Note: the PDK is modified. The flow below ran on IHP SG13G2 with a modified .lib file, in which the cells' delays, pin capacitances and power were randomly rescaled. The results are therefore not those of the original IHP SG13G2. The other PDK files (.lef, .gds, wire RC) are unchanged.

## config.mk

```make
export PLATFORM = ihp-sg13g2
export DESIGN_NAME = mult_seq_flat
export DESIGN_NICKNAME = d
export VERILOG_FILES = /design/src/rtl/mult_seq_if.sv /design/src/rtl/mult_seq.sv /design/src/flat_wrapper.sv
export SDC_FILE = /design/constraint.sdc
export NUM_CORES = 1
export LEC_CHECK = 0
export BUFFER_PORTS_ARGS = -buffer_cell sg13g2_buf_4
export CAP_MARGIN = 30
export CORE_AREA = 18 18 81 84
export DETAILED_ROUTE_END_ITERATION = 6
export DIE_AREA = 0 0 99 102
export LIB_FILES = /design/modified/sg13g2_stdcell_typ_1p20V_25C.lib
export PLACE_DENSITY = 0.32
export SYNTH_ARGS = -nofsm -noshare
export SYNTH_HDL_FRONTEND = slang
export SYNTH_SLANG_ARGS = --single-unit
export TNS_END_PERCENT = 20
```

## constraint.sdc

```tcl
create_clock -name Clk -period 0.9 [get_ports Clk]
set_input_delay 0.09 -clock Clk [delete_from_list [all_inputs] [get_ports Clk]]
set_output_delay 0.09 -clock Clk [all_outputs]
set_load 0.01 [all_outputs]
```

## src/rtl/mult_seq_if.sv

```systemverilog
// Control/status bundle between the mult_seq sequencer and its add/shift datapath.
interface mult_seq_if #(
    parameter int N_BITS = 8
);
    localparam int IterW = $clog2(N_BITS) + 1;

    logic             Run;
    logic             ClearA_LoadB;
    logic             M;
    logic             LD_XA;
    logic             LD_B;
    logic             Shift_EN;
    logic             Clr_XA;
    logic             SUB_ADD;
    logic             Busy;
    logic             Done;
    logic [IterW-1:0] Iter;

    modport master (
        output Run, ClearA_LoadB, M,
        input  LD_XA, LD_B, Shift_EN, Clr_XA, SUB_ADD, Busy, Done, Iter
    );

    modport slave (
        input  Run, ClearA_LoadB, M,
        output LD_XA, LD_B, Shift_EN, Clr_XA, SUB_ADD, Busy, Done, Iter
    );
endinterface

```

## src/rtl/mult_seq.sv

```systemverilog
// Booth-style signed add/shift multiplier sequencer for an external X:A:B datapath.
// Define MULT_SEQ_AUTOCLEAR_EN to clear X/A before every multiply (CLR state).
module mult_seq #(
    parameter int N_BITS = 8
) (
    input logic       Clk,
    input logic       Reset,
    mult_seq_if.slave bus
);
    localparam int IterW = $clog2(N_BITS) + 1;
    localparam logic [IterW-1:0] LastIter = IterW'(N_BITS - 1);
    localparam logic [IterW-1:0] NumIter  = IterW'(N_BITS);

    localparam logic [2:0] StIdle  = 3'd0;
    localparam logic [2:0] StLoadB = 3'd1;
`ifdef MULT_SEQ_AUTOCLEAR_EN
    localparam logic [2:0] StClr   = 3'd2;
`endif
    localparam logic [2:0] StAdd   = 3'd3;
    localparam logic [2:0] StShift = 3'd4;
    localparam logic [2:0] StDone  = 3'd5;

    logic [2:0]       state_q, state_d;
    logic [IterW-1:0] iter_q, iter_d, iter_inc;

    assign iter_inc = iter_q + IterW'(1);

    always_comb begin
        state_d = state_q;
        iter_d  = iter_q;
        case (state_q)
            StIdle: begin
                // Load request outranks Run when both arrive together.
                if (bus.ClearA_LoadB) begin
                    state_d = StLoadB;
                end else if (bus.Run) begin
`ifdef MULT_SEQ_AUTOCLEAR_EN
                    state_d = StClr;
`else
                    state_d = StAdd;
`endif
                    iter_d  = '0;
                end
            end
            StLoadB: state_d = StIdle;
`ifdef MULT_SEQ_AUTOCLEAR_EN
            StClr: begin
                state_d = StAdd;
                iter_d  = '0;
            end
`endif
            StAdd:   state_d = StShift;
            StShift: begin
                iter_d  = iter_inc;
                state_d = (iter_inc == NumIter) ? StDone : StAdd;
            end
            // One multiply per press: wait for Run to drop.
            StDone:  if (!bus.Run) state_d = StIdle;
            default: state_d = StIdle;
        endcase
    end

    always_ff @(posedge Clk or negedge Reset) begin
        if (!Reset) begin
            state_q <= StIdle;
            iter_q  <= '0;
        end else begin
            state_q <= state_d;
            iter_q  <= iter_d;
        end
    end

    always_comb begin
        bus.LD_XA    = 1'b0;
        bus.LD_B     = 1'b0;
        bus.Shift_EN = 1'b0;
        bus.Clr_XA   = 1'b0;
        bus.SUB_ADD  = 1'b0;
        bus.Busy     = 1'b0;
        bus.Done     = 1'b0;
        case (state_q)
            StLoadB: begin
                bus.LD_B   = 1'b1;
                bus.Clr_XA = 1'b1;
            end
`ifdef MULT_SEQ_AUTOCLEAR_EN
            StClr: begin
                bus.Clr_XA = 1'b1;
                bus.Busy   = 1'b1;
            end
`endif
            StAdd: begin
                bus.LD_XA   = bus.M;
                // Last partial product carries the sign weight: subtract it.
                bus.SUB_ADD = (iter_q == LastIter);
                bus.Busy    = 1'b1;
            end
            StShift: begin
                bus.Shift_EN = 1'b1;
                bus.Busy     = 1'b1;
            end
            StDone:  bus.Done = 1'b1;
            default: ;
        endcase
    end

    assign bus.Iter = iter_q;
endmodule

```

## src/flat_wrapper.sv

```systemverilog
// flat-port wrapper written by rule: the top's interface ports become plain ports
module mult_seq_flat 
#(
    parameter int N_BITS = 8
)
  (Clk, Reset, bus_Run, bus_ClearA_LoadB, bus_M, bus_LD_XA, bus_LD_B, bus_Shift_EN, bus_Clr_XA, bus_SUB_ADD, bus_Busy, bus_Done, bus_Iter);
  mult_seq_if #(.N_BITS(N_BITS)) bus_i ();
  input logic Clk;
  input logic Reset;
  input wire logic [$bits(bus_i.Run)-1:0] bus_Run;
  input wire logic [$bits(bus_i.ClearA_LoadB)-1:0] bus_ClearA_LoadB;
  input wire logic [$bits(bus_i.M)-1:0] bus_M;
  output wire logic [$bits(bus_i.LD_XA)-1:0] bus_LD_XA;
  output wire logic [$bits(bus_i.LD_B)-1:0] bus_LD_B;
  output wire logic [$bits(bus_i.Shift_EN)-1:0] bus_Shift_EN;
  output wire logic [$bits(bus_i.Clr_XA)-1:0] bus_Clr_XA;
  output wire logic [$bits(bus_i.SUB_ADD)-1:0] bus_SUB_ADD;
  output wire logic [$bits(bus_i.Busy)-1:0] bus_Busy;
  output wire logic [$bits(bus_i.Done)-1:0] bus_Done;
  output wire logic [$bits(bus_i.Iter)-1:0] bus_Iter;
  assign bus_i.Run = bus_Run;
  assign bus_i.ClearA_LoadB = bus_ClearA_LoadB;
  assign bus_i.M = bus_M;
  assign bus_LD_XA = bus_i.LD_XA;
  assign bus_LD_B = bus_i.LD_B;
  assign bus_Shift_EN = bus_i.Shift_EN;
  assign bus_Clr_XA = bus_i.Clr_XA;
  assign bus_SUB_ADD = bus_i.SUB_ADD;
  assign bus_Busy = bus_i.Busy;
  assign bus_Done = bus_i.Done;
  assign bus_Iter = bus_i.Iter;
  mult_seq #(.N_BITS(N_BITS)) u_core (.Clk(Clk), .Reset(Reset), .bus(bus_i));
endmodule
```

## ihp-sg13g2_excerpts/config.mk

```make
# Some lines of ihp-sg13g2/config.mk
# A value set with ?= is a default, which the design's own settings replace.
export DONT_USE_CELLS += \
sg13g2_lgcp_1 \
sg13g2_sighold \
sg13g2_slgcp_1 \
sg13g2_dfrbp_2
export CORE_MARGIN ?= 17.5
export PLACE_DENSITY ?= 0.65
export MIN_ROUTING_LAYER    ?= Metal2
export MAX_ROUTING_LAYER    ?= Metal5
```

## ihp-sg13g2_excerpts/tech.lef

```lef
# Some lines of ihp-sg13g2/lef/sg13g2_tech.lef
LAYER Metal2
  TYPE ROUTING ;
  DIRECTION VERTICAL ;
  PITCH 0.48 ;
  WIDTH 0.20 ;
END Metal2
LAYER Metal3
  TYPE ROUTING ;
  DIRECTION HORIZONTAL ;
  PITCH 0.42 ;
  WIDTH 0.20 ;
END Metal3
LAYER Metal4
  TYPE ROUTING ;
  DIRECTION VERTICAL ;
  PITCH 0.48 ;
  WIDTH 0.20 ;
END Metal4
LAYER Metal5
  TYPE ROUTING ;
  DIRECTION HORIZONTAL ;
  PITCH 0.42 ;
  WIDTH 0.20 ;
END Metal5
# Some lines of ihp-sg13g2/lef/sg13g2_stdcell.lef
SITE CoreSite
  CLASS CORE ;
  SIZE 0.48 BY 3.78 ;
END CoreSite
```

## ihp-sg13g2_excerpts/setRC.tcl

```tcl
# Some lines of ihp-sg13g2/setRC.tcl
# Resistance in kohm and capacitance in pF, per um of wire. Final timing uses extracted values instead.
set_layer_rc -layer Metal2 -resistance 2.53519E-03 -capacitance 1.69121E-04
set_layer_rc -layer Metal3 -resistance 1.54329E-03 -capacitance 1.82832E-04
set_layer_rc -layer Metal4 -resistance 6.31424E-04 -capacitance 1.66454E-04
set_layer_rc -layer Metal5 -resistance 6.84051E-04 -capacitance 8.57431E-05
set_wire_rc -signal -resistance 2.07259E-03 -capacitance 1.73072E-04
set_wire_rc -clock -resistance 2.48603E-03 -capacitance 1.44812E-04
```

## ihp-sg13g2_excerpts/modified/cells.lib

```liberty
/* Modified .lib (not the original IHP SG13G2 values) */
/* An excerpt, not the whole library; the values are the modified ones that the flow read. Cells:
   for some kinds of gate, the type with the most total area after synthesis of the first run. Some
   cells of the worst setup path after layout of the first run are included. Some of that path's
   arcs have their delay table, with only the index points near the path's slews and loads. The
   other tables are samples, cut to their first index points. Everything else is left out. */
/* /design/modified/sg13g2_stdcell_typ_1p20V_25C.lib (modified) */
library (sg13g2_stdcell_typ_1p20V_25C) {
  delay_model : table_lookup;
  capacitive_load_unit (1,pf);
  leakage_power_unit : "1pW";
  time_unit : "1ns";
  voltage_unit : "1V";
  nom_voltage : 1.2;
  power_lut_template (POWER_7x7ds1) {
    variable_1 : input_transition_time;
    variable_2 : total_output_net_capacitance;
  }
  lu_table_template (TIMING_DELAY_7x7ds1) {
    variable_1 : input_net_transition;
    variable_2 : total_output_net_capacitance;
  }
  power_lut_template (passive_POWER_7x1ds1) {
    variable_1 : input_transition_time;
  }
  cell (sg13g2_a21o_1) {
    area : 12.7008;
    cell_leakage_power : 82.3139;
    pin (X) {
      direction : "output";
      function : "((A1*A2)+B1)";
      timing () {
        related_pin : "A1";
        timing_sense : positive_unate;
        timing_type : combinational;
        cell_rise (TIMING_DELAY_7x7ds1) {
          index_1 ("0.0186, 0.0966, 0.174");
          index_2 ("0.001, 0.0234, 0.039");
          values ( \
            "0.0702688, 0.13177, 0.170062", \
            "0.101479, 0.163089, 0.201362", \
            "0.123598, 0.186185, 0.224488" \
          );
        }
      }
      internal_power () {
        related_pin : "B1";
        rise_power (POWER_7x7ds1) {
          index_1 ("0.0186, 0.0966");
          index_2 ("0.001, 0.0234");
          values ( \
            "0.00687814, 0.00733611", \
            "0.00648632, 0.006875" \
          );
        }
      }
    }
    pin (A1) {
      direction : "input";
      capacitance : 0.00301651;
    }
    pin (A2) {
      direction : "input";
      capacitance : 0.00311615;
    }
    pin (B1) {
      direction : "input";
      capacitance : 0.00292111;
    }
  }
  cell (sg13g2_and2_1) {
    area : 9.072;
    cell_leakage_power : 143.114;
    pin (X) {
      direction : "output";
      function : "(A*B)";
    }
    pin (A) {
      direction : "input";
      capacitance : 0.00223745;
    }
    pin (B) {
      direction : "input";
      capacitance : 0.00223179;
    }
  }
  cell (sg13g2_and3_1) {
    area : 12.7008;
    pin (X) {
      direction : "output";
      function : "(A*B*C)";
      timing () {
        related_pin : "C";
        timing_sense : positive_unate;
        timing_type : combinational;
        cell_rise (TIMING_DELAY_7x7ds1) {
          index_1 ("0.0186, 0.0966");
          index_2 ("0.001, 0.0234, 0.039");
          values ( \
            "0.119441, 0.206856, 0.258019", \
            "0.15312, 0.241293, 0.292342" \
          );
        }
      }
    }
    pin (A) {
      direction : "input";
      capacitance : 0.00223143;
    }
    pin (B) {
      direction : "input";
      capacitance : 0.00221268;
    }
    pin (C) {
      direction : "input";
      capacitance : 0.00221978;
    }
  }
  cell (sg13g2_buf_1) {
    area : 7.2576;
    cell_leakage_power : 55.1585;
    pin (X) {
      direction : "output";
      function : "A";
    }
    pin (A) {
      direction : "input";
      capacitance : 0.00255763;
    }
  }
  cell (sg13g2_buf_4) {
    area : 14.5152;
    pin (X) {
      direction : "output";
      function : "A";
      timing () {
        related_pin : "A";
        timing_sense : positive_unate;
        timing_type : combinational;
        cell_rise (TIMING_DELAY_7x7ds1) {
          index_1 ("0.0186, 0.0966");
          index_2 ("0.001, 0.0936");
          values ( \
            "0.0503125, 0.103995", \
            "0.079919, 0.134441" \
          );
        }
      }
    }
    pin (A) {
      direction : "input";
      capacitance : 0.00418343;
    }
  }
  cell (sg13g2_dfrbpq_1) {
    area : 48.9888;
    cell_leakage_power : 556.462;
    pin (Q) {
      direction : "output";
      function : "IQ";
      timing () {
        related_pin : "CLK";
        timing_sense : non_unate;
        timing_type : rising_edge;
        cell_rise (TIMING_DELAY_7x7ds1) {
          index_1 ("0.0186, 0.0966");
          index_2 ("0.001, 0.0234, 0.039");
          values ( \
            "0.17038, 0.241496, 0.28871", \
            "0.211332, 0.283075, 0.330416" \
          );
        }
      }
    }
    pin (CLK) {
      direction : "input";
      capacitance : 0.00310204;
      internal_power () {
        rise_power (passive_POWER_7x1ds1) {
          index_1 ("0.0186, 0.0966");
          values ( \
            "0.0134771, 0.0130058" \
          );
        }
      }
    }
    pin (D) {
      direction : "input";
      capacitance : 0.00158997;
    }
    pin (RESET_B) {
      direction : "input";
      capacitance : 0.00569706;
    }
    ff (IQ,IQN) {
      clear : "RESET_B'";
      clocked_on : "CLK";
      next_state : "D";
    }
  }
  cell (sg13g2_inv_1) {
    area : 5.4432;
    cell_leakage_power : 68.0435;
    pin (Y) {
      direction : "output";
      function : "!(A)";
      timing () {
        related_pin : "A";
        timing_sense : negative_unate;
        timing_type : combinational;
        cell_rise (TIMING_DELAY_7x7ds1) {
          index_1 ("0.0186, 0.0966, 0.174");
          index_2 ("0.001, 0.0234, 0.039");
          values ( \
            "0.0135727, 0.056032, 0.0845704", \
            "0.02629, 0.0840701, 0.113746", \
            "0.0326431, 0.10628, 0.139416" \
          );
        }
      }
    }
    pin (A) {
      direction : "input";
      capacitance : 0.00312552;
    }
  }
  cell (sg13g2_nand2_1) {
    area : 7.2576;
    cell_leakage_power : 45.4975;
    pin (Y) {
      direction : "output";
      function : "!(A*B)";
      timing () {
        related_pin : "A";
        timing_sense : negative_unate;
        timing_type : combinational;
        cell_rise (TIMING_DELAY_7x7ds1) {
          index_1 ("0.0186, 0.0966, 0.174");
          index_2 ("0.001, 0.0234");
          values ( \
            "0.0143123, 0.054722", \
            "0.0275345, 0.0815932", \
            "0.034133, 0.102884" \
          );
        }
      }
      internal_power () {
        related_pin : "B";
        rise_power (POWER_7x7ds1) {
          index_1 ("0.0186, 0.0966");
          index_2 ("0.001, 0.0234");
          values ( \
            "0.00199488, 0.00214576", \
            "0.00183887, 0.00200654" \
          );
        }
      }
    }
    pin (A) {
      direction : "input";
      capacitance : 0.00242418;
    }
    pin (B) {
      direction : "input";
      capacitance : 0.00250162;
    }
  }
  cell (sg13g2_nor2b_2) {
    area : 12.7008;
    cell_leakage_power : 157.702;
    pin (Y) {
      direction : "output";
      function : "!(A+!B_N)";
      timing () {
        related_pin : "B_N";
        timing_sense : positive_unate;
        timing_type : combinational;
        cell_rise (TIMING_DELAY_7x7ds1) {
          index_1 ("0.0966, 0.174");
          index_2 ("0.001, 0.0468, 0.078");
          values ( \
            "0.123579, 0.267255, 0.362743", \
            "0.15034, 0.294856, 0.390307" \
          );
        }
      }
    }
    pin (A) {
      direction : "input";
      capacitance : 0.00538807;
    }
    pin (B_N) {
      direction : "input";
      capacitance : 0.00254645;
    }
  }
  cell (sg13g2_o21ai_1) {
    area : 9.072;
    cell_leakage_power : 107.644;
    pin (Y) {
      direction : "output";
      function : "!((A1+A2)*B1)";
      timing () {
        related_pin : "A1";
        timing_sense : negative_unate;
        timing_type : combinational;
        cell_rise (TIMING_DELAY_7x7ds1) {
          index_1 ("0.0186, 0.0966");
          index_2 ("0.001, 0.0234, 0.039");
          values ( \
            "0.0521364, 0.174429, 0.258168", \
            "0.0743717, 0.199705, 0.283664" \
          );
        }
      }
    }
    pin (A1) {
      direction : "input";
      capacitance : 0.00276467;
    }
    pin (A2) {
      direction : "input";
      capacitance : 0.00273929;
    }
    pin (B1) {
      direction : "input";
      capacitance : 0.0026319;
    }
  }
  cell (sg13g2_or2_1) {
    area : 9.072;
    cell_leakage_power : 63.1923;
    pin (X) {
      direction : "output";
      function : "(A+B)";
      timing () {
        related_pin : "A";
        timing_sense : positive_unate;
        timing_type : combinational;
        cell_rise (TIMING_DELAY_7x7ds1) {
          index_1 ("0.0186, 0.0966, 0.174");
          index_2 ("0.001, 0.0234, 0.039");
          values ( \
            "0.0580577, 0.126011, 0.170747", \
            "0.0963363, 0.164829, 0.209619", \
            "0.121022, 0.19041, 0.235158" \
          );
        }
      }
    }
    pin (A) {
      direction : "input";
      capacitance : 0.00266625;
    }
    pin (B) {
      direction : "input";
      capacitance : 0.00248089;
    }
  }
}
```

The following results are with the modified .lib, not the original.
After elaboration in Yosys (flattened, before gate mapping). Cells that the tools add are included.

Add/subtract/negate cells: 1. Multiply operators: 0. Div/mod/pow operators: 0. Order comparisons: 0. Equality and inequality tests: 10. Shift-type cells: 0. Mux-type cells: 14. Bitwise gates (word level): 0. Reductions and logical operators: 5.

Operators with widths (number): 3-bit 2-to-1 mux (4); 3-bit one-hot mux with 4 select lines (1); 4-bit 2-to-1 mux (2); 4-bit one-hot mux with 2 select lines (1); 3-bit equality test, second input constant (2); 1-bit 2-to-1 mux (6); 2-bit inequality test, second input constant (3); 4-bit by 1-bit adder with 4-bit output, second input constant (1); 4-bit by 3-bit equality test with 1-bit output, second input constant (1); 4-bit equality test, second input constant (1); 3-bit by 1-bit equality test with 1-bit output, second input constant (1); 3-bit by 2-bit equality test with 1-bit output, second input constant (1); 3-bit logical NOT (1); 3-bit inequality test, second input constant (1); 3-bit AND reduction (1); 2-bit AND reduction (1); 2-bit nonzero test (1); 2-bit OR reduction (1).

Bits in registers: 7. Bits in latches: 0. Bits in writable memories: 0. Bits in read-only memories: 0. Input bits: 5. Output and inout port bits: 11. Word-level logic and storage cells: 32. Memories: 0.

Longest topological paths before layout. Gate-level depths: netlist of the first run.

Depth after elaboration: 4. Depth in mapped cells: 5.

Worst setup path before layout of the first run. No wires, ideal clock.

Kind: register to register. From: register u_core.state_q[2]. To: register u_core.iter_q[2] (netlist: u_core.bus.Iter[2]). Library setup time: 127 ps. Arrival: 598 ps. Setup slack: 176 ps. Cell stages (with the launch flop): 6. Path through: dfrbpq_1 > nor2b_2 > nand2_2 > inv_2 > a21o_1 > a21o_1.

Cells in the longest elaborated chain, start to end: 3. Elaborated cells on any way between the ends: 7. Classes of those cells: 3 x eq/ne; 1 x mux; 3 x reduce/logical.

Ends and longest elaborated chain: start, declared (line mult_seq.sv:23) `logic [2:0] state_q, state_d;`; start signal, assigned (line mult_seq.sv:65) `state_q <= StIdle;`; start signal, assigned (line mult_seq.sv:68) `state_q <= state_d;`; 3-bit equality test or 3-bit logical NOT (tied branches) (line mult_seq.sv:31) `case (state_q)`; 2-bit nonzero test (no source line) or 2-bit inequality test (tied branches); 3-bit AND reduction (no source line); end signal, assigned (line mult_seq.sv:69) `iter_q <= iter_d;`; end, declared (line mult_seq.sv:24) `logic [IterW-1:0] iter_q, iter_d, iter_inc;`.

Several ways; a longest one is shown, not always the timed one. A chain may end at the register's enable or synchronous reset.

Worst setup path in the final report of the first run.
From: register u_core.state_q[0]. To: output bus_LD_XA.

Cells in the longest elaborated chain, start to end: 2.

Ends and longest elaborated chain: 3-bit by 2-bit equality test with 1-bit output (line mult_seq.sv:81) `case (state_q)`; 1-bit 2-to-1 mux (line mult_seq.sv:81); end, declared (line flat_wrapper.sv:13) `output wire logic [$bits(bus_i.LD_XA)-1:0] bus_LD_XA;`.

Every way passes these cells.

Cells and area after synthesis of the first run, for the excerpt's cell types.
Instances and area: dfrbpq_1 (number 7, total area 342.9 µm²); a21o_1 (number 5, total area 63.5 µm²); nand2_1 (number 6, total area 43.5 µm²); o21ai_1 (number 4, total area 36.3 µm²); nor2b_2 (number 2, total area 25.4 µm²); and2_1 (number 2, total area 18.1 µm²); inv_1 (number 3, total area 16.3 µm²); and3_1 (number 1, total area 12.7 µm²); or2_1 (number 1, total area 9.1 µm²); buf_1 (number 1, total area 7.3 µm²); types not in the excerpt (9) (number 15, total area 137.9 µm²); total (number 47, total area 713.1 µm²).

Worst setup path after layout of the first run, arc by arc. Loads are pin plus wire capacitance. Wire resistance can move a delay away from a plain table lookup.

Kind: register to output. Clock arrival at the launching flip-flop: 0.1056 ns.

Arc by arc: dfrbpq_1 (timing arc CLK->Q, edges rise->rise, wire delay to the input 0.0000 ns, input transition 0.0356 ns, fanout 6, load 0.0215 pF, arc delay 0.2443 ns, arrival at the output 0.3499 ns); nor2b_2 (timing arc B_N->Y, edges rise->rise, wire delay to the input 0.0003 ns, input transition 0.1027 ns, fanout 3, load 0.0116 pF, arc delay 0.1590 ns, arrival at the output 0.5092 ns); and3_1 (timing arc C->X, edges rise->rise, wire delay to the input 0.0002 ns, input transition 0.0721 ns, fanout 1, load 0.0050 pF, arc delay 0.1584 ns, arrival at the output 0.6677 ns); buf_4 (timing arc A->X, edges rise->rise, wire delay to the input 0.0000 ns, input transition 0.0454 ns, fanout 1, load 0.0135 pF, arc delay 0.0677 ns, arrival at the output 0.7355 ns).

Arrival: 0.7357 ns. Required time: 0.8100 ns. Setup slack: 0.0743 ns.

The following results are with the modified .lib, not the original.
==> key figures, run 1 <==
Worst setup path
  – Flop-to-flop setup slack: roughly 0.11 ns
  – Critical path arrival: roughly 0.74 ns
  – CP top delay family: simple AND/OR/NAND/NOR gates
  – Critical path, cell by cell: nor2b_2, and3_1, buf_4
  – Largest stage delay, worst path: 0.24 ns
  – CP Capture Type: primary output
  – Slowest stage cell, crit path: dfrbpq_1
  – Worst-path maximum fanout: 6
  – Startpoint type of the worst setup path: flip-flop
  – Setup CP Type: reg -> out
  – CP bufs+invs: 1
  – CP required: 0.81 ns

Clocking
  – CTS H-tree depth: 1
  – Num Clock Sinks: 7
  – Clock Latency Late Sink: 0.11 ns
  – Root Driver: buf_2
  – Number of CTS-inserted buffers: 3
  – Hold-fix buffer count after cts: 0
  – Clock tree buffer depth: 2
  – CTS tree: built
  – CTS clk-pin slew, worst paths: 0.04 ns

Drt
  – Drt drc: 0
  – Post-DRT Antenna Nets: 0
  – Vias per cell: 5.44
  – Wire per inst: roughly 23 um
  – Pre-antenna DRT Iters: 4
  – Number of DRC markers in iteration 0: 13
  – Detailed Route WL: between 1500 and 2000 um
  – DR vias: 370

Hold path
  – Hold Crit Class: in -> reg

GRT
  – Largest net degree at the start of global routing: 8
  – Initial antenna violation count: 0
  – Grt ovf: 0
  – First-pass GRT wire length: about 2500 um
  – All-layer global routing usage: approximately 2.4%
  – Vias in the first global route: between 300 and 400

Die
  – Die Span Y: around 100 um
  – Tap Cells: 0
  – Core area: between 0.004 and 0.005 mm^2
  – Number of I/O pins: 16
  – Die X: approximately 99 um
  – Die area: about 0.01 mm^2
  – Row cnt: 17
  – Starting density of the core: 17.8%

Power
  – Sequential power share: between 50 and 60%
  – Pwr dens: between 1000 and 1500 mW/mm^2
  – Leak: 0.196 uW
  – Sw frac: 24.3%
  – Comb pwr share: a little over a third
  – Clk network pwr share: around 11%
  – Max VDD drop: a little under 6 mV
  – Int Pwr: 1020 uW
  – Switch Pwr: 327 uW

Finish
  – Final core occ: ~25%
  – Ant diodes: 0
  – Synthesis-to-layout area growth: 38.7%
  – Most frequent cells in the layout: buf_4, nand2_1, a21o_1, dfrbpq_1
  – Layout cell share with drive strength beyond 1: a little under two fifths
  – Nets: 74
  – Commonest non-fill, non-tap cell in the layout: buf_4

Synthesis
  – Seq/Total Area, Yosys: 48.1%
  – Post-Synthesis Cells: 47
  – Post-synth top area cell: dfrbpq_1
  – Post-synth design cell area: 713 um^2
  – Synth top area share: slightly below 50%
  – Syn Area/Cell: about 15 um^2
  – Syn Nets: 52
  – Yosys reg bits: 7
  – Synth area leaders: dfrbpq_1, a21o_1, nand2_1, o21ai_1, nand3_1
  – Ys Warns: 1
  – Yosys cell types: 19

Timing
  – Tightest Pin Transition: roughly 0.18 ns
  – Post-route minimum period: about 0.83 ns
  – Worst Clk Skew: between 0.003 and 0.004 ns
  – Max Slew Vio Count: 0
  – RSZ-0062 raised after global routing: no
  – Top achievable clock speed: approximately 1.2 GHz
  – Slew HR: a little over 90%
  – Final hold vios: 0
  – Period utilization: about nine tenths
  – Setup TNS: 0 ns
  – Max-fanout violation count: 0
  – Setup Viol. Count Final: 0

Place
  – Placer Congestion: 0.469
  – IO Port Bufs: 15
  – DP HPWL: ~1300 um

Run
  – Max cap viols: 0

Run status
  – Outcome: completed
sequential cells by signal (all words and copies together) (netlist names):
name,cells
u_core.state_q,3
u_core.bus.Iter,4
tightest hold or removal path, stage by stage:
cell,delay (ns)
buf_4,0.04
inv_1,0.02
a221oi_1,0.05
worst paths after layout:
kind | to | depth (start not counted) | startpoint
min in group asynchronous | u_core.bus.Iter[1] | 1 | Reset
max reg2reg | u_core.bus.Iter[3] | 4 | u_core.state_q[2]
min reg2reg | u_core.state_q[0] | 1 | u_core.state_q[1]
max in group asynchronous | u_core.state_q[1] | 1 | Reset
max | bus_LD_XA | 3 | u_core.state_q[0]
min | u_core.state_q[0] | 3 | bus_Run
synth_stat cells:
master	number
a21o_1	5
a21oi_1	1
a221oi_1	1
and2_1	2
and3_1	1
buf_1	1
dfrbpq_1	7
inv_1	3
inv_2	1
nand2_1	6
nand2_2	1
nand2b_1	2
nand3_1	3
nor2_1	2
nor2b_1	2
nor2b_2	2
nor3_1	2
o21ai_1	4
or2_1	1
area by class of cell:
| class | instances | area, um^2 |
|---|---|---|
| Clock inverter | 1 | 5.44 |
| Clock buffer | 3 | 27.2 |
| Inverter | 4 | 23.6 |
| Sequential cell | 7 | 347 |
| Multi-Input combinational cell | 35 | 347 |
| Timing Repair Buffer | 18 | 240 |
| Fill cell | 294 | 3020 |
timing repair:
| action | CTS | global route |
|---|---|---|
| resized for setup | 0 | 4 |
| setup buffers | 0 | 0 |
| setup endpoints to repair | 0 | 5 |
cell families after synthesis:
| kind of cell | Yosys count | synth area share, % |
|---|---|---|
| AOI/OAI and AO/OA | 11 | 17.3 |
| buffers and inverters | 5 | 4.33 |
| DFF | 7 | 48.1 |
| and+or+nand+nor | 24 | 30.3 |
layer usage:
metal   wire (um)  part of all wire (%)  up-vias  track usage, %
Metal1          -                     -      203               -
Metal2        705                    45      165            5.12
Metal3        849                    54        2            4.38
Metal4         20                   1.3        0               0
Metal5          0                     0        -               0
through the flow:
step           area [um^2]  cells  hold slack, ns  worst slack (ns)  total power [uW]
2_1_floorplan          713     47           0.191             0.176               947
3_3_place_gp           945     64           0.259             0.105              1200
3_5_place_dp           945     64           0.255             0.102              1180
4_1_cts                978     68           0.136           0.00343              1340
5_1_grt                989     68           0.135           0.00366              1430
6_report               989     68           0.135            0.0743              1340
power groups by stage:
stage,Combinational (uW),Sequential (uW),Clock (uW)
6_report,478,713,152
5_1_grt,536,723,173
4_1_cts,474,707,160
3_5_place_dp,472,713,0
3_3_place_gp,485,713,0
2_1_floorplan,220,727,0
Power figures use the tool's default switching activity.
==> run 2, diff against run 1 <==
--- a/config.mk
+++ b/config.mk
@@ -11,7 +11,7 @@
 export DETAILED_ROUTE_END_ITERATION = 6
 export DIE_AREA = 0 0 99 102
 export LIB_FILES = /design/modified/sg13g2_stdcell_typ_1p20V_25C.lib
-export PLACE_DENSITY = 0.32
+export PLACE_DENSITY = 0.46
 export SYNTH_ARGS = -nofsm -noshare
 export SYNTH_HDL_FRONTEND = slang
 export SYNTH_SLANG_ARGS = --single-unit
The following results are with the modified .lib, not the original.
==> run 2 against run 1 <==
Cell area decreased by 0.73%. Worst hold slack about the same. Critical path type is now reg -> reg. Die area unchanged. Combinational power decreased by 3%.
==> key figures, run 2 (synthesized netlist as in run 1, its figures left out) <==
Run status
  – Outcome: completed

GRT
  – Initial antenna violation count: 0 (unchanged)
  – All-layer global routing usage: 1.99% (-0.38 points)
  – Grt ovf: 0 (unchanged)
  – First-pass GRT wire length: 2150 um (-13%)
  – GR peak layer: Metal2
  – Vias in the first global route: 347 (-12%)
  – Largest net degree at the start of global routing: 8 (unchanged)
  – Metal2 usage: 5.08% (-0.047 points)
  – GRT Metal3 Usage: 3.08% (-1.3 points)
  – GRT Metal4 Usage: 0% (unchanged)

Die
  – Core area: 0.00401 mm^2 (unchanged)
  – Tap Cells: 0 (unchanged)
  – Row cnt: 17 (unchanged)
  – Die X: 99 um (unchanged)
  – Die area: 0.0101 mm^2 (unchanged)
  – Die Span Y: 102 um (unchanged)
  – Starting density of the core: 17.8% (unchanged)
  – Number of I/O pins: 16 (unchanged)

Clocking
  – Number of CTS-inserted buffers: 3 (unchanged)
  – CTS resizes: 0 (unchanged)
  – Hold-fix buffer count after cts: 0 (unchanged)
  – CTS tree: built
  – Post CTS Setup Buffer Count: 0 (unchanged)
  – Num Clock Sinks: 7 (unchanged)
  – Root Driver: buf_2
  – CTS clk-pin slew, worst paths: 0.03 ns (about the same)
  – Clock Latency Late Sink: 0.10 ns (about the same)
  – Clock tree buffer depth: 2 (unchanged)
  – CTS H-tree depth: 1 (unchanged)

Timing
  – Post-route minimum period: 0.821 ns (-0.00449 ns)
  – Max-fanout violation count: 0 (unchanged)
  – Final hold vios: 0 (unchanged)
  – Max Slew Vio Count: 0 (unchanged)
  – Setup TNS: 0 ns (unchanged)
  – Setup Viol. Count Final: 0 (unchanged)
  – Top achievable clock speed: 1.22 GHz (+0.55%)
  – Slew HR: 94.0% (+0.98 points)
  – RSZ-0062 raised after global routing: no
  – Worst Clk Skew: 0.000867 ns (-0.00291 ns)
  – Period utilization: 91.2% (-0.50 points)
  – Tightest Pin Transition: 0.151 ns (-0.0246 ns)

Worst setup path
  – Worst setup path startpoint: u_core.state_q[2]
  – CP required: 0.88 ns (+0.07 ns)
  – Reg2Reg Depth: 4 (unchanged)
  – Worst r2r src: u_core.state_q[2]
  – R2R Path End: u_core.bus.Iter[3]
  – Critical path arrival: 0.80 ns (+0.06 ns)
  – Worst-path maximum fanout: 7 (+1)
  – Startpoint type of the worst setup path: flip-flop
  – Setup CP Type: reg -> reg
  – CP Capture Type: flip-flop
  – Flop-to-flop setup slack: 0.08 ns (-0.03 ns)

Place
  – Placer Congestion: 0.436 (-7.2%)
  – DP HPWL: 1170 um (-12%)
  – IO Port Bufs: 15 (unchanged)
  – Dpl cell area: 938 um^2 (-0.77%)

Power
  – Max VDD drop: 1.78 mV (-69%)
  – Pwr dens: 1360 mW/mm^2 (+0.15%)
  – Leak: 0.198 uW (+1.2%)

Finish
  – Most frequent cells in the layout: buf_4, nand2_1, a21o_1, dfrbpq_1
  – Nets: 73 (-1.4%)
  – Commonest non-fill, non-tap cell in the layout: buf_4
  – Fin area: 982 um^2 (-0.73%)
  – Ant diodes: 0 (unchanged)
  – Layout cell share with drive strength beyond 1: 38.8% (+0.57 points)
  – Max reg flops: 4 (unchanged)
  – Final core occ: 24.5% (-0.18 points)
  – Synthesis-to-layout area growth: 37.7%

Hold path
  – Hold Crit Class: in -> reg
  – Hold Path Depth: 3 (unchanged)
  – Hold Path Sink: u_core.state_q[0]
  – Hold_sp: bus_Run

Drt
  – Drt drc: 0 (unchanged)
  – Pre-antenna DRT Iters: 3 (-1)
  – Wire per inst: 21.0 um (-9.2%)
  – DR vias: 346 (-6.5%)
  – Number of DRC markers in iteration 0: 32 (+19)
  – Post-DRT Antenna Nets: 0 (unchanged)
  – Detailed Route WL: 1410 um (-11%)
  – Vias per cell: 5.16 (-5.1%)

Run
  – Max cap viols: 0 (unchanged)
[run 2: how the worst max path moves through the flow]
| stage | end | slack [ns] | depth (start not counted) |
|---|---|---|---|
| floorplan | u_core.bus.Iter[2] | 0.18 | 5 |
| global placement | u_core.bus.Iter[2] | 0.08 | 5 |
| detailed placement | u_core.bus.Iter[3] | 0.1 | 4 |
| CTS | bus_LD_B | 0.02 | 3 |
| global route | bus_SUB_ADD | 0.003 | 4 |
| finish | u_core.bus.Iter[3] | 0.08 | 4 |
[run 2: metrics by stage]
step / setup WS [ns] / cells / hold WS [ns] / power [uW]
6_report: 0.0788 / 67 / 0.135 / 1340
3_5_place_dp: 0.0995 / 63 / 0.246 / 1170
3_3_place_gp: 0.0772 / 63 / 0.250 / 1180
5_1_grt: 0.00263 / 67 / 0.145 / 1400
4_1_cts: 0.0172 / 67 / 0.133 / 1320
2_1_floorplan: 0.176 / 47 / 0.191 / 947
[run 2: power breakdown]
part | total [uW] | switching, uW | internal, uW
clock network | 153 | 75.3 | 77.4
registers | 719 | 51.9 | 667
logic | 463 | 195 | 268
[run 2: worst max-delay path, stage by stage, from the launching register on]
cell and delay (ns):
dfrbpq_1 0.25, nor2b_2 0.16, nand2_2 0.08, nor3_1 0.12, a21o_1 0.08
[run 2: metal layers]
layer   up-vias  wire length, um
Metal5        -                0
Metal4        0                3
Metal3        2              539
Metal2      141              865
Metal1      203                -
[run 2: area by class of cell]
cell class,instances,area [um^2]
Timing Repair Buffer,17,232
Clock inverter,1,5.44
Inverter,4,23.6
Sequential cell,7,347
Fill cell,287,3030
Clock buffer,3,27.2
Multi-Input combinational cell,35,347
==> run 3, diff against run 2 <==
--- a/config.mk
+++ b/config.mk
@@ -5,13 +5,14 @@
 export SDC_FILE = /design/constraint.sdc
 export NUM_CORES = 1
 export LEC_CHECK = 0
-export BUFFER_PORTS_ARGS = -buffer_cell sg13g2_buf_4
 export CAP_MARGIN = 30
 export CORE_AREA = 18 18 81 84
 export DETAILED_ROUTE_END_ITERATION = 6
 export DIE_AREA = 0 0 99 102
+export DONT_BUFFER_PORTS = 1
 export LIB_FILES = /design/modified/sg13g2_stdcell_typ_1p20V_25C.lib
-export PLACE_DENSITY = 0.46
+export PLACE_DENSITY = 0.41
+export REMOVE_ABC_BUFFERS = 1
 export SYNTH_ARGS = -nofsm -noshare
 export SYNTH_HDL_FRONTEND = slang
 export SYNTH_SLANG_ARGS = --single-unit
The following results are with the modified .lib, not the original.
==> run 3 against run 2 <==
Combinational power down 29%. Register-to-register slack better by 0.06 ns. Non-clock buffer count down 13. Critical endpoint is now bus_LD_B. Largest cell class is now multi-input combinational cells. Highest routed layer unchanged.
==> key figures, run 3 (synthesized netlist as in run 1, its figures left out) <==
Run status
  – Outcome: completed

Hold path
  – Hold Crit Class: in -> async

Clocking
  – Clock Latency Late Sink: 0.10 ns (about the same)
  – Clock tree buffer depth: 2 (unchanged)
  – CTS tree: built
  – Num Clock Sinks: 7 (unchanged)
  – Number of CTS-inserted buffers: 3 (unchanged)
  – CTS clk-pin slew, worst paths: 0.03 ns (about the same)
  – Post CTS Setup Buffer Count: 0 (unchanged)
  – Root Driver: buf_2
  – CTS H-tree depth: 1 (unchanged)

Drt
  – Number of DRC markers in iteration 0: 26 (-19%)
  – Detailed Route WL: 1380 um (-2.4%)
  – Pre-antenna DRT Iters: 3 (unchanged)
  – Vias per cell: 5.81 (+13%)
  – DR vias: 314 (-9.2%)
  – Drt drc: 0 (unchanged)
  – Post-DRT Antenna Nets: 0 (unchanged)
  – Wire per inst: 25.5 um (+21%)

Worst setup path
  – CP required: 0.81 ns (-0.07 ns)
  – Flop-to-flop setup slack: 0.14 ns (+0.06 ns)
  – Critical path arrival: 0.71 ns (-0.09 ns)
  – Worst setup path startpoint: u_core.state_q[0]
  – CP Capture Type: primary output
  – Worst r2r src: u_core.state_q[1]
  – Worst-path maximum fanout: 6 (-1)
  – Setup CP Type: reg -> out
  – Startpoint type of the worst setup path: flip-flop

Power
  – Switch Pwr: 295 uW (-8.6%)
  – Clk network pwr share: 12.8% (+1.4 points)
  – Sw frac: 24.9% (+0.77 points)
  – Pwr dens: 1530 mW/mm^2 (+12%)
  – Sequential power share: 59.3% (+5.4 points)
  – Max VDD drop: 6.12 mV (+240%)
  – Int Pwr: 888 uW (-12%)
  – Comb pwr share: 27.9% (-6.8 points)
  – Leak: 0.210 uW (+5.9%)

Timing
  – Post-route minimum period: 0.800 ns (-0.0216 ns)
  – Setup ws final: 0.100 ns (+0.0216 ns)
  – Max Slew Vio Count: 0 (unchanged)
  – Max-fanout violation count: 0 (unchanged)
  – Tightest Pin Transition: 0.149 ns (-0.00225 ns)
  – Top achievable clock speed: 1.25 GHz (+2.7%)
  – Setup Viol. Count Final: 0 (unchanged)
  – Slew HR: 94.0% (about the same)
  – Worst Clk Skew: 0.00227 ns (+0.00140 ns)
  – Period utilization: 88.9% (-2.4 points)
  – Final hold vios: 0 (unchanged)
  – RSZ-0062 raised after global routing: no
  – Setup TNS: 0 ns (unchanged)
  – Hold WS: 0.0875 ns (-0.0480 ns)

Finish
  – Fillers: 300 (+4.5%)
  – Commonest non-fill, non-tap cell in the layout: dfrbpq_1
  – Max reg flops: 4 (unchanged)
  – Nets: 60 (-18%)
  – Most frequent cells in the layout: dfrbpq_1, nand2_1, a21o_1
  – Ant diodes: 0 (unchanged)
  – Layout cell share with drive strength beyond 1: 16.7% (-22 points)
  – Synthesis-to-layout area growth: 8.65%

GRT
  – All-layer global routing usage: 2.23% (+0.24 points)
  – Vias in the first global route: 348 (+0.29%)
  – Largest net degree at the start of global routing: 8 (unchanged)
  – Grt ovf: 0 (unchanged)
  – Initial antenna violation count: 0 (unchanged)
  – First-pass GRT wire length: 2320 um (+8.1%)

Die
  – Core area: 0.00401 mm^2 (unchanged)
  – Row cnt: 17 (unchanged)
  – Starting density of the core: 17.8% (unchanged)
  – Die Span Y: 102 um (unchanged)
  – Tap Cells: 0 (unchanged)
  – Number of I/O pins: 16 (unchanged)
  – Die area: 0.0101 mm^2 (unchanged)
  – Die X: 99 um (unchanged)

Place
  – Place WS: 0.134 ns (+0.0348 ns)
  – IO Port Bufs: 0 (-15)
  – DP HPWL: 1140 um (-2.6%)
  – Placer Congestion: 0.463 (+6.4%)

Run
  – Max cap viols: 0 (unchanged)
## run 3: cell count changes in the layout (fill, tap and decap cells not counted)
cell      change
buf_1         +2
buf_4        -15
dfrbpq_1      +2
dfrbpq_2      -2
nor2_1        -1
nor2_2        +1
nor2b_1       +1
nor2b_2       -1
## run 3: worst paths after layout
kind	cells past startpoint	end
hold / removal	0	u_core.bus.Iter[3]
min in group Clk	3	u_core.state_q[1]
max in group asynchronous	0	u_core.state_q[1]
setup reg to reg	4	u_core.bus.Iter[2]
hold reg to reg	1	u_core.state_q[0]
setup / recovery	3	bus_LD_B
## run 3: timing repair
item | in CTS | in global routing
setup endpoints to repair | 0 | 3
resized for setup | 0 | 2
hold buffers | 0 | 0
## run 3: per-layer routing
| metal | track usage [%] | wire (um) |
|---|---|---|
| Metal5 | 0 | 0 |
| Metal3 | 3.31 | 546 |
| Metal4 | 0 | 2 |
| Metal2 | 5.88 | 826 |
## run 3: power groups by stage
stage	combinational [uW]	sequential (uW)	clock (uW)
5_1_grt	383	709	169
3_5_place_dp	323	711	0
3_3_place_gp	329	709	0
6_report	330	701	151
2_1_floorplan	212	727	0
4_1_cts	329	703	154
## run 3: critical path: stages (launching register included)
cell and delay [ns]:
dfrbpq_1 0.24, nor2b_2 0.16, nor2b_1 0.11, buf_1 0.09
## run 3: area by class of cell
| class | count | area, um^2 | area share [%] |
|---|---|---|---|
| multi-input combinational | 35 | 347 | 44.7 |
| inverter | 4 | 23.6 | 3.04 |
| timing repair buffer | 4 | 29.0 | 3.75 |
| clock inverter | 1 | 5.44 | 0.703 |
| clock buffer | 3 | 27.2 | 3.51 |
| sequential | 7 | 343 | 44.3 |
## run 3: through the flow
stage / instances / area (um^2) / power (uW) / util, %
floorplan: 46 / 706 / 939 / -
global placement: 50 / 735 / 1040 / 18.3
detailed placement: 50 / 735 / 1030 / 18.3
CTS: 54 / 767 / 1190 / 19.1
global route: 54 / 775 / 1260 / 19.3
finish: 54 / 775 / 1180 / 19.3
